--- src/rtl/da_lut_engine.sv ---
// Bit-serial distributed-arithmetic inner product y = sum c_k*x_k, using a
// run-time writable partial-sum LUT addressed by one bit of every sample.
module da_lut_engine #(
  parameter  int N_TAPS = 4,
  parameter  int IN_W   = 12,
  parameter  int COEF_W = 16,
  localparam int ACC_W  = COEF_W + IN_W
) (
  input  logic                   clk,
  input  logic                   rst_n,
  input  logic                   en,
  input  logic                   cfg_we,
  input  logic [N_TAPS-1:0]      cfg_addr,
  input  logic [COEF_W-1:0]      cfg_data,
  output logic                   cfg_drop,
  input  logic                   in_valid,
  output logic                   in_ready,
  input  logic [N_TAPS*IN_W-1:0] x_in,
  output logic                   out_valid,
  input  logic                   out_ready,
  output logic [ACC_W-1:0]       y_out
);

  localparam int            BW    = (IN_W > 1) ? $clog2(IN_W) : 1;
  localparam logic [BW-1:0] B_TOP = BW'(IN_W - 1);
  localparam int            DEPTH = 2 ** N_TAPS;

  typedef enum logic [1:0] {IDLE, RUN, DONE} state_t;

  state_t                    state, state_nxt;
  logic [1:0]                rst_sync;
  logic                      rst_s_n;
  logic [BW-1:0]             bit_idx;
  logic                      accept;
  logic [N_TAPS-1:0]         lut_addr;
  logic signed [COEF_W-1:0]  lut [DEPTH];
  logic signed [ACC_W-1:0]   lut_ext;
  logic signed [ACC_W-1:0]   acc;
  logic [N_TAPS*IN_W-1:0]    x_sh;

  function automatic logic signed [ACC_W-1:0] sext_coef(input logic signed [COEF_W-1:0] v);
    return {{IN_W{v[COEF_W-1]}}, v};
  endfunction

  // Reset: asserts immediately, releases two clocks after rst_n rises
  always_ff @(posedge clk or negedge rst_n) begin
    if (!rst_n) rst_sync <= 2'b00;
    else        rst_sync <= {rst_sync[0], 1'b1};
  end
  assign rst_s_n = rst_sync[1];

  assign in_ready  = rst_s_n && (state == IDLE) && en;
  assign accept    = in_ready && in_valid;
  assign out_valid = (state == DONE);
  assign y_out     = (state == DONE) ? acc : '0;

  always_ff @(posedge clk or negedge rst_s_n) begin
    if (!rst_s_n) state <= IDLE;
    else          state <= state_nxt;
  end

  always_comb begin
    state_nxt = state;
    case (state)
      IDLE:    if (accept) state_nxt = RUN;
      RUN:     if (en && bit_idx == '0) state_nxt = DONE;
      DONE:    if (en && out_ready) state_nxt = IDLE;
      default: state_nxt = IDLE;
    endcase
  end

  always_ff @(posedge clk or negedge rst_s_n) begin
    if (!rst_s_n) begin
      bit_idx  <= '0;
      cfg_drop <= 1'b0;
    end else begin
      cfg_drop <= cfg_we && (state != IDLE);
      if (accept)                   bit_idx <= B_TOP;
      else if (state == RUN && en)  bit_idx <= bit_idx - BW'(1);
    end
  end

  always_ff @(posedge clk or negedge rst_s_n) begin
    if (!rst_s_n) begin
      for (int i = 0; i < DEPTH; i++) lut[i] <= '0;
    end else if (cfg_we && en && state == IDLE) begin
      lut[cfg_addr] <= cfg_data;
    end
  end

  // Address bit k is the current MSB of sample lane k
  always_comb begin
    lut_addr = '0;
    for (int k = 0; k < N_TAPS; k++) lut_addr[k] = x_sh[k*IN_W + IN_W - 1];
  end
  assign lut_ext = sext_coef(lut[lut_addr]);

  // Whole-vector shift: a lane's MSB only sees the neighbour's bits after
  // IN_W shifts, which is past the end of the run.
  always_ff @(posedge clk) begin
    if (accept) begin
      x_sh <= x_in;
      acc  <= '0;
    end else if (state == RUN && en) begin
      x_sh <= x_sh << 1;
      if (bit_idx == B_TOP) acc <= -lut_ext;
      else                  acc <= (acc <<< 1) + lut_ext;
    end
  end

endmodule

--- config.mk ---
export PLATFORM = asap7
export DESIGN_NAME = da_lut_engine
export DESIGN_NICKNAME = d
export VERILOG_FILES = /design/src/rtl/da_lut_engine.sv
export SDC_FILE = /design/constraint.sdc
export NUM_CORES = 1
export LEC_CHECK = 0
export ABC_AREA = 1
export BUFFER_PORTS_ARGS = -buffer_cell BUFx2_ASAP7_75t_R
export CAP_MARGIN = 25
export CORE_AREA = 1.2 1.2 29.1 29.3
export CORNER = TC
export CTS_BUF_LIST = BUFx8_ASAP7_75t_R BUFx16f_ASAP7_75t_R
export DETAILED_ROUTE_END_ITERATION = 6
export DIE_AREA = 0 0 30.3 30.5
export GPL_TIMING_DRIVEN = 0
export PLACE_DENSITY_LB_ADDON = 0.08
export SLEW_MARGIN = 5
export SYNTH_ARGS = -nofsm -noshare
export SYNTH_HDL_FRONTEND = slang
export SYNTH_SLANG_ARGS = --single-unit
--- constraint.sdc ---
# times in ps, capacitances in fF
create_clock -name clk -period 1795 [get_ports clk]
set_input_delay 359 -clock clk [delete_from_list [all_inputs] [get_ports clk]]
set_output_delay 359 -clock clk [all_outputs]
set_load 0.5 [all_outputs]
### Word-level counts from Yosys, hierarchy flattened

Cells that the tools add are included.
W data, S select, Z words.

* register bits after elaboration: 341
* input port bits: 74
* output and inout bits: 31
* logic and storage cells: 67

* $add $sub $neg: 3
* order comparisons: 3
* equality and inequality tests: 6
* mux-type cells: 16
* bitwise operators: 2
* reductions and logical operators: 15

Operator list (number)
* $bwmux W256: 1
* $mux W48: 2
* $bmux W16 S4: 1
* $demux W16 S4: 1
* $mux W28: 2
* $mux W16: 3
* $add A28 B16 Y28: 1
* $neg A16 Y28: 1
* $ge A5 B5 Y1 const B: 2
* $logic_and A1 B1 Y1: 10
* $not A4 Y5: 2
* $mux W4: 2
* $mux W2: 3
* $pmux W2 S3: 1
* $lt A5 B1 Y1 const B: 1
* $eq A4 B4 Y1 const B: 1
* $logic_not A4 Y1: 1
* $ne A2 B2 Y1 const B: 2
* $reduce_bool A2 Y1: 2
* $sub A4 B1 Y4 const B: 1
* $reduce_and A3 Y1: 1
* $eq A2 B1 Y1 const B: 1
* $eq A2 B2 Y1 const B: 1
* $logic_not A2 Y1: 1
* $ne A2 B1 Y1 const B: 1

### Depth between registers and ports, before layout

Gate-level depths: netlist (run 1).

* depth in word-level cells: 6
* mapped depth: 21
* mapped depth without buffers: 18

### Worst setup path before layout (run 1)

OpenSTA, ideal clock, no wires.

* kind: reg2out
* start point: reg rst_sync[1]
* end point: out in_ready
* data arrival time: 1068.4 ps
* required time: 1436.0 ps
* setup slack: 367.6 ps
* cell stages (with the launch flop): 5
* path buffers: 2
* path through: DFFASRHQNx1 > INVx1 > AND3x1 > BUFx2 > BUFx2

* cells in the longest elaborated chain, start to end: 2

RTL lines
* start: declaration: line 31 `logic [1:0] rst_sync;`
* start signal: assignment: line 48 `else rst_sync <= {rst_sync[0], 1'b1};`
* $logic_and A1 B1 Y1 (2 in series): line 52 `assign in_ready = rst_s_n && (state == IDLE) && en;`
* end: declaration: line 17 `output logic in_ready,`

No other way between the ends.

### Final worst setup path (run 1)

* start point: in en
* end point: out in_ready

* cells in the longest elaborated chain, start to end: 1

RTL lines
* start: declaration: line 11 `input logic en,`
* $logic_and A1 B1 Y1: line 52

No other way between the ends.

==> metrics.txt, run 1 <==
leading area contributor after synthesis DFFASRHQNx1; nets@finish 2,740; worst hold slack 47.6 ps; Final Max Slew Viols 0; Sw Share 0.458; syn_area_per_cell 0.136 µm²; CP arrival 529 ps; dominant synthesized flop cell DFFASRHQNx1; CTS Sinks 341; Combinational Power Share 0.607; synthesis warning total 1; CTS resizes 0; Worst EP required 1436 ps; # IOs 105; core area 773 µm²; port bufs 104; Power Internal 0.884 mW; Initial Utilization 0.398; Worst Hold Class reg -> reg; gr busiest metal M2; Psw 0.746 mW; CTS Hold Buffers Added 0; TritonCTS buffer count 22; cell chain of the critical path BUFx2, AND3x1, BUFx2, BUFx2, BUFx2; total power per unit cell area 4720 nW/µm²; final wirelength 9000 µm; Placer Congestion 0.591; most common cell after layout, fill and taps aside NOR2x1; Layout area overhead 12.3%; Detailed Routing Iterations Pass 1 4; Critical Path Source Type primary input; Final ANT Viol Nets 0; TNS Setup 0 ps; Congestion Overflow GR 0; measured slew at the worst slew-check pin 149 ps; placed wire-length estimate 6620 µm; TritonCTS clock tree done; ys async rst share 0.777; Worst IR Drop VDD 1.42 mV; antenna cells 0; Post-Syn Area 307 µm²; GR Util M3 0.243; Clock Power Share 0.113; area of the multi-input gates 160 µm²; Post-CTS Setup Repair Bufs 0; Hold Vio Cnt, Final 0; most frequent cells in the layout NOR2x1, AO21x1, TIEHIx1, DFFASRHQNx1, AOI21x1; hold depth 1; largest net degree at the start of global routing 54; die area 924 µm²; DR WL/cell 3.06 µm; H-tree depth 1; crit end category output port; first-pass GRT wire length 12,900 µm; root cell of the clock tree BUFx8; period utilization 0.495; die width 30.3 µm; vias in the first global route 20,003; DIE HEIGHT 30.5 µm; unrepaired setup endpoints after global routing false; sequential area share after synthesis 0.399; layout cell share with drive strength beyond 1 0.206; Via density 7.73; Tmin final 888 ps; clk_skew 11.6 ps; Clk pin slew, worst setup/hold paths 16 ps; crit-path max FO 10; GRT M2 Usage 0.275; relative slew slack 0.535; most used cell, CP BUFx2; critical path class in -> out; Pleak 248 nW; Total GRT Usage 0.114; sequential share of power 0.281; #FFs+latches synth 341; Starting DRT DRC Count 483; fmax 1130 MHz; vias 22,718; DRC Markers 0; Synth top area share 0.327; worst-skew pair later-pin latency 98 ps; Final Setup Violations 0; slowest cell on the critical path BUFx2; largest cells by area after synthesis DFFASRHQNx1, AOI21x1, NOR2x1; Max clock buf depth 3; GR Util M4 0.0223; Seq. cell area 123 µm²; final-layout fill cell count 4,073; Max stage delay on crit path 42 ps; status complete, no violations; cells after synthesis 2,267; Row Count 103; worst r2r path cells 18; Synth cell types 45; Max Cap Violations 0
==> power groups by stage <==
stage	clock network [mW]	logic [mW]	registers (mW)
after global placement	0	0.979	0.468
after detailed placement	0	0.986	0.463
final	0.183	0.989	0.457
after CTS	0.186	0.989	0.458
after global routing	0.192	1.03	0.463
after floorplan	0	0.858	0.457
==> sequential cells by signal, summed over array words and instances (netlist names) <==
signal and count:
lut 256, x_sh 48, acc 28, bit_idx 4, rst_sync 2, state 2
cfg_drop 1
==> critical path, delay by kind of cell <==
kind          cells  cell delay, ps
simple gates      1              42
buf+inv           4             126
==> through the flow <==
stage               power, mW   util  setup WS (ps)  cells  cell area, µm²
floorplan                1.31      -            368   2532             319
CTS                      1.63  0.446            903   2939             345
global route             1.69  0.446            898   2939             345
detailed placement       1.45  0.435            904   2899             336
finish                   1.63  0.446            907   2939             345
global placement         1.45  0.432           33.1   2894             334
==> per-layer routing <==
| layer | routed length [µm] | part of all wire |
|---|---|---|
| M2 | 3500 | 0.39 |
| M3 | 4510 | 0.50 |
| M4 | 810 | 0.090 |
| M5 | 182 | 0.020 |
| M6 | 0 | 0 |
| M7 | 0 | 0 |
==> layout make-up <==
type,instances,share of cell area
Tap cell,258,0.0218
Buffer,158,0.0451
Clock buffer,27,0.0230
Multi-Input combinational cell,1571,0.465
Clock inverter,13,0.00321
Sequential cell,341,0.355
Inverter,196,0.0256
Tie cell,266,0.0337
Timing Repair Buffer,109,0.0280
==> Yosys cell counts (all sizes together) (2+ instances only) <==
master / count
OAI21: 120
OAI22: 2
NAND2: 237
AOI221: 3
DFFHQN: 76
OR3: 7
AO221: 45
AND2: 67
XOR2: 50
NOR2: 294
AND3: 95
INV: 196
NOR3: 9
NAND3: 7
AO21: 278
DFFASRHQN: 265
OR2: 4
AO32: 3
AOI211: 4
AOI21: 253
BUF: 158
OA21: 88
==> cells by family after synthesis <==
kind of cell | share of synthesized area
compound gates | 0.278
xor+xnor | 0.0267
fa+ha+maj | 0.00109
buf+inv | 0.0792
flops | 0.399
other cells | 0.000142
simple gates | 0.216
==> path summary, 6_finish.rpt <==
kind | startpoint | endpoint | slack, ps
min in group asynchronous | rst_sync[1]$_DFF_PN0_ | lut[21]$_DFFE_PN0P_ | 60
max reg2reg | x_sh[23]$_DFFE_PP_ | acc[25]$_SDFFE_PP0P_ | 1253
min reg2reg | rst_sync[0]$_DFF_PN0_ | rst_sync[1]$_DFF_PN0_ | 48
max in group asynchronous | rst_sync[1]$_DFF_PN0_ | lut[138]$_DFFE_PN0P_ | 1458
max | en | in_ready | 907
min | rst_sync[0]$_DFF_PN0_ | rst_sync[1]$_DFF_PN0_ | 48
No activity file was read; power rests on OpenSTA's default activity.
==> run 2: changes to the inputs <==
Settings changed: ABC_AREA 1 to 0, CORE_AREA 1.2 1.2 29.1 29.3 to 1.2 1.2 28.6 28.8, DIE_AREA 0 0 30.3 30.5 to 0 0 29.8 30.
Clock period 1795 ps to 820 ps, I/O delays scaled along.
==> run 2 against run 1 <==
Sequential power rose by 110%. First-iteration DRC count grew 32%. Routed wire length up 1.1%. Critical path depth rose by 10. Worst hold slack improved by 0.12 ps. Synthesized cell count decreased by 2.4%. Clock power increased by 110%. Design area shrank 3.4%. Critical endpoint is now acc[13]$_SDFFE_PP0P_. Largest cell class unchanged. Largest power group unchanged.
==> metrics.txt, run 2 <==
H-tree depth 1 (unchanged); Max Cap Violations 0 (unchanged); root cell of the clock tree BUFx8; Critical Path Source Type flip-flop; first-pass GRT wire length 12,900 µm (-0.20%); Initial Utilization 0.398 (+0.000721); final-layout fill cell count 3,981 (-2.3%); worst-skew pair later-pin latency 100 ps (+3 ps); Final Setup Violations 0 (unchanged); Seq. cell area 123 µm² (unchanged); Worst IR Drop VDD 4.02 mV (+180%); Post-Syn Area 297 µm² (-3.5%); cells after synthesis 2,212 (-2.4%); fmax 1530 MHz; area of the multi-input gates 153 µm² (-4.6%); Regs by FF count lut (256), x_sh (48), acc (28); antenna cells 0 (unchanged); dpl ws 185 ps (-719 ps); Final Max Slew Viols 0 (unchanged); Layout area overhead 12.4% (about the same); unrepaired setup endpoints after global routing false; nets@finish 2,682 (-2.1%); crit-path max FO 10 (unchanged); Top reg by flops lut; most frequent cells in the layout AO21x1, NOR2x1, TIEHIx1, DFFASRHQNx1, BUFx2; Via density 8.07 (+4.4%); M3 routed WL 4650 µm (+3.2%); Min-Delay Startpoint rst_sync[0]$_DFF_PN0_; hold depth 1 (unchanged); CTS Sinks 341 (unchanged); leading area contributor after synthesis DFFASRHQNx1; total power per unit cell area 9270 nW/µm² (+96%); post-route setup slack 167 ps (-740 ps); core area 745 µm² (-3.7%); most common cell after layout, fill and taps aside AO21x1; Placer Congestion 0.589 (-0.44%); Detailed Routing Iterations Pass 1 4 (unchanged); TritonCTS clock tree done; vias in the first global route 19,826 (-0.88%); Pleak 244 nW (-1.6%); count leader, synth AO21x1; Max clock buf depth 3 (unchanged); synthesis warning total 1 (unchanged); die area 894 µm² (-3.3%); worst r2r dst acc[13]$_SDFFE_PP0P_; dominant synthesized flop cell DFFASRHQNx1; ys async rst share 0.777 (unchanged); critical path class reg -> reg; Worst Hold Class reg -> reg; CTS resizes 0 (unchanged); Synth top area share 0.339 (+0.0118); Routed M2 length 3490 µm (-0.34%); #FFs+latches synth 341 (unchanged); leading cell types by count after synthesis AO21x1, NOR2x1, DFFASRHQNx1; largest net degree at the start of global routing 82 (+52%); vias 23,197 (+2.1%); measured slew at the worst slew-check pin 235 ps (+86.3 ps); worst r2r path cells 15 (-3); final wirelength 9100 µm (+1.1%); clk_skew 11.9 ps (+0.327 ps); # IOs 105 (unchanged); Total GRT Usage 0.118 (+0.00358); die width 29.8 µm (-1.7%); utilization after layout 0.448 (+0.00103); syn_area_per_cell 0.134 µm² (-1.1%); sequential area share after synthesis 0.413 (+0.0144); routed wl M4 793 µm (-2.1%); port bufs 103 (-0.96%); crit end category flip-flop; relative slew slack 0.266 (-0.270); Tmin final 653 ps; Row Count 101 (-1.9%); largest cells by area after synthesis DFFASRHQNx1, AO21x1, NOR2x1; Hold Path End rst_sync[1]$_DFF_PN0_; CP arrival 746 ps (+216 ps); Post-CTS Setup Repair Bufs 0 (unchanged); DIE HEIGHT 30 µm (-1.6%); Synth cell types 48 (+6.7%); layout cell share with drive strength beyond 1 0.245 (+0.0390); placed wire-length estimate 6750 µm (+1.9%); setup slack, reg-to-reg 167 ps (-1086 ps); FF-to-FF Start x_sh[35]$_DFFE_PP_; max reg flops 256 (unchanged); Final ANT Viol Nets 0 (unchanged); Clk pin slew, worst setup/hold paths 17 ps (about the same); DRC Markers 0 (unchanged); period utilization 0.796; DR WL/cell 3.17 µm (+3.4%); Congestion Overflow GR 0 (unchanged); Hold Vio Cnt, Final 0 (unchanged); status complete, no violations; Starting DRT DRC Count 639 (+32%); CTS Hold Buffers Added 0 (unchanged); TritonCTS buffer count 22 (unchanged); Worst EP required 913 ps (-523 ps)
[run 2: kinds of logic (layout without fill, tap and decap cells)]
logic type	count (synthesis)	after routing	synth area share
and+or+nand+nor	829	829	0.255
AOI/OAI and AO/OA	655	655	0.238
buffers and inverters	344	489	0.0711
DFF	341	341	0.413
xor gates and xnor gates	36	36	0.0195
adders and majority gates	6	6	0.00290
other	1	266	0.000147
[run 2: critical path: stages, from the launching register on]
cell	delay, ps
DFFHQNx1	71
BUFx2	48
BUFx2	53
OA211x2	55
OA33x2	41
NAND2x1	43
OR2x2	39
FAx1	24
INVx1	19
MAJx2	27
AO32x1	37
OA211x2	38
OA31x2	36
XNOR2x2	40
OR4x1	38
AND3x1	17
[run 2: per-stage QoR]
step                      TNS [ps]  total power [mW]  hold slack, ps  instance area [µm²]  instances
final                            0              3.09            47.7                  333       2875
after global placement       -9659              2.70            48.4                  323       2833
after CTS                        0              3.09            47.7                  333       2875
after detailed placement         0              2.71            48.1                  325       2836
after global routing             0              3.19            48.0                  333       2875
after floorplan                  0              2.44            46.6                  308       2477
[run 2: per-layer routing]
layer | vias up | track usage | share of wire
M3 | 1440 | 0.256 | 0.51
M7 | - | 0 | 0
M2 | 13510 | 0.280 | 0.38
M6 | 0 | 0 | 0
M1 | 8136 | - | -
M4 | 111 | 0.0213 | 0.087
M5 | 0 | 0.0136 | 0.018
[run 2: how the worst max path moves through the flow]
stage / end / slack, ps / cells after the start / startpoint
after global routing: acc[13]$_SDFFE_PP0P_ / 152 / 16 / x_sh[11]$_DFFE_PP_
after floorplan: in_ready / 63 / 3 / rst_sync[1]$_DFF_PN0_
after CTS: acc[13]$_SDFFE_PP0P_ / 174 / 16 / x_sh[11]$_DFFE_PP_
after detailed placement: acc[13]$_SDFFE_PP0P_ / 185 / 16 / x_sh[11]$_DFFE_PP_
final: acc[13]$_SDFFE_PP0P_ / 167 / 15 / x_sh[35]$_DFFE_PP_
after global placement: x_sh[23]$_DFFE_PP_ / -147 / 7 / rst_sync[1]$_DFF_PN0_
[run 2: where the power goes]
group	leakage (nW)	switching (mW)	total, mW	internal [mW]
clock	12.0	0.196	0.378	0.181
sequential	69.6	0.148	0.956	0.808
combinational	162	0.912	1.76	0.846
[run 2: layout make-up]
| type | instances | area share |
|---|---|---|
| tie cells | 266 | 0.0349 |
| plain buffers | 175 | 0.0411 |
| clock inverters | 17 | 0.00656 |
| clock buffers | 22 | 0.0199 |
| multi-input cells | 1526 | 0.459 |
| repair buffers | 106 | 0.0265 |
| well taps | 253 | 0.0221 |
| flip-flops and latches | 341 | 0.368 |
| inverters | 169 | 0.0225 |
==> run 3: changes to the inputs <==
Clock period 820 ps to 620 ps, I/O delays scaled along.
==> run 3 against run 2 <==
Register-to-register slack worse by 170 ps. Design area is 0.11% higher. Routed wire length is 0.70% higher. Via count increased by 0.19%. Flip-flop and latch count stayed put. Largest power group unchanged.
==> metrics.txt, run 3 (synthesis results as in run 2) <==
Tmin final 618 ps (-34.7 ps); Post-Place Cells 2,836 (unchanged); core area 745 µm² (unchanged); die width 29.8 µm (unchanged); gr busiest metal M2; Worst Hold Class in -> async; most common cell after layout, fill and taps aside AO21x1; port bufs 103 (unchanged); worst-skew pair later-pin latency 96 ps (-5 ps); dpl ws -15.0 ps (-200 ps); Starting DRT DRC Count 563 (-12%); FF-to-FF Start x_sh[11]$_DFFE_PP_; antenna cells 0 (unchanged); GR Util M4 0.0195 (-0.00183); final wirelength 9160 µm (+0.70%); H-tree depth 1 (unchanged); M3 routed WL 4710 µm (+1.3%); vias in the first global route 19,958 (+0.67%); Initial Utilization 0.398 (unchanged); Placed Area 325 µm² (unchanged); GR Util M3 0.261 (+0.00499); post-route setup slack 1.66 ps (-165 ps); Regs by FF count lut (256), x_sh (48), acc (28); Max Cap Violations 0 (unchanged); critical path class reg -> reg; most used cell, CP OA211x2; layout cell share with drive strength beyond 1 0.252 (+0.00629); Routed M2 length 3500 µm (+0.43%); Placer Congestion 0.591 (+0.37%); unrepaired setup endpoints after global routing true; DRC Markers 0 (unchanged); Max stage delay on crit path 75 ps (+4 ps); TritonCTS clock tree done; Row Count 101 (unchanged); Top reg by flops lut; worst r2r path cells 14 (-1); GRT M2 Usage 0.280 (about the same); crit-path max FO 10 (unchanged); CTS Sinks 341 (unchanged); Final Max Slew Viols 0 (unchanged); CP arrival 708 ps (-37 ps); vias 23,240 (+0.19%); TritonCTS buffer count 21 (-4.5%); # IOs 105 (unchanged); Final ANT Viol Nets 0 (unchanged); slowest cell on the critical path DFFHQNx2; nets@finish 2,692 (+0.37%); Worst IR Drop VDD 6.76 mV (+68%); setup slack, reg-to-reg 2 ps (-165 ps); Hold Vio Cnt, Final 0 (unchanged); Clk pin slew, worst setup/hold paths 18 ps (+2 ps); Total GRT Usage 0.119 (+0.000926); post-route cell area 334 µm² (+0.11%); Congestion Overflow GR 0 (unchanged); fin cells 2,885 (+0.35%); first-pass GRT wire length 13,000 µm (+0.89%); relative slew slack 0.119 (-0.147); DR WL/cell 3.18 µm (+0.35%); largest net degree at the start of global routing 88 (+7.3%); routed wl M4 781 µm (-1.5%); Via density 8.06 (-0.16%); period utilization 0.997 (+0.201); placed wire-length estimate 6760 µm (+0.13%); cell chain of the critical path BUFx6f, BUFx3, BUFx2, OA211x2, OR3x1, OA211x2, NOR2x1, AND5x2, AND5x2, AO21x1, NAND2x1, BUFx3, AO21x1, OA211x2; CTS Hold Buffers Added 0 (unchanged); most frequent cells in the layout AO21x1, NOR2x1, TIEHIx1, DFFASRHQNx1, BUFx2; worst r2r dst acc[25]$_SDFFE_PP0P_; Final Setup Violations 0 (unchanged); Detailed Routing Iterations Pass 1 4 (unchanged); Layout area overhead 12.5%; die area 894 µm² (unchanged); Max clock buf depth 3 (unchanged); Pleak 246 nW (+0.69%); root cell of the clock tree BUFx8; clk_skew 9.65 ps (-2.30 ps); Worst EP required 710 ps (-203 ps); utilization after layout 0.448 (+0.000509); total power 4.12 mW (+33%); measured slew at the worst slew-check pin 282 ps (+47.0 ps); status complete, no violations; Critical Path Source Type flip-flop; max reg flops 256 (unchanged); DIE HEIGHT 30 µm (unchanged); total power per unit cell area 12,400 nW/µm² (+33%); fmax 1620 MHz (+5.6%); crit end category flip-flop
-- run 3: cell type report --
class / instances / area (µm²)
timing repair inverter: 1 / 0.0875
tie: 266 / 11.6
inverter: 169 / 7.52
multi-input combinational: 1526 / 153
tap: 253 / 7.38
buffer: 175 / 13.9
timing repair buffer: 116 / 9.40
fill: 3933 / 411
clock buffer: 24 / 6.82
sequential: 341 / 123
clock inverter: 14 / 1.27
-- run 3: what timing repair did --
| item | in CTS | in global routing |
|---|---|---|
| setup endpoints to repair | 5 | 8 |
| setup buffers | 2 | 9 |
| pin swaps | 0 | 7 |
| gates cloned | 0 | 1 |
| gates resized for setup | 7 | 11 |
-- run 3: through the flow --
| stage | hold slack, ps | TNS [ps] |
|---|---|---|
| 2_1_floorplan | 46.6 | 0 |
| 3_3_place_gp | 48.5 | -10123 |
| 3_5_place_dp | 49.2 | -39.3 |
| 4_1_cts | 8.79 | 0 |
| 5_1_grt | 7.66 | -1.06 |
| 6_report | 15.5 | 0 |
-- run 3: critical path, delay by kind of cell (launching register included) --
kind                   cells  cell delay (ps)
buffers and inverters      4              135
AOI/OAI and AO/OA          5              174
and+or+nand+nor            5              209
DFF                        1               75
-- run 3: how the worst max path moves through the flow --
stage | startpoint | end | slack, ps | cells after the start
6_report | x_sh[11]$_DFFE_PP_ | acc[25]$_SDFFE_PP0P_ | 2 | 14
3_3_place_gp | rst_sync[1]$_DFF_PN0_ | x_sh[35]$_DFFE_PP_ | -153 | 7
2_1_floorplan | rst_sync[1]$_DFF_PN0_ | acc[19]$_SDFFE_PP0P_ | 20 | 9
5_1_grt | x_sh[11]$_DFFE_PP_ | acc[25]$_SDFFE_PP0P_ | -0.6 | 14
4_1_cts | x_sh[35]$_DFFE_PP_ | acc[13]$_SDFFE_PP0P_ | 3 | 15
3_5_place_dp | x_sh[11]$_DFFE_PP_ | acc[13]$_SDFFE_PP0P_ | -15 | 16
-- run 3: power breakdown --
| part | internal, mW | total (mW) | switching [mW] | leakage (nW) |
|---|---|---|---|---|
| Clock | 0.241 | 0.492 | 0.251 | 11.8 |
| Combinational | 1.15 | 2.37 | 1.22 | 164 |
| Sequential | 1.07 | 1.26 | 0.195 | 69.7 |
-- run 3: routing by layer --
metal | vias to the layer above | part of all wire
M1 | 8156 | -
M4 | 102 | 0.085
M7 | - | 0
M2 | 13548 | 0.38
M6 | 0 | 0
M5 | 0 | 0.018
M3 | 1434 | 0.51
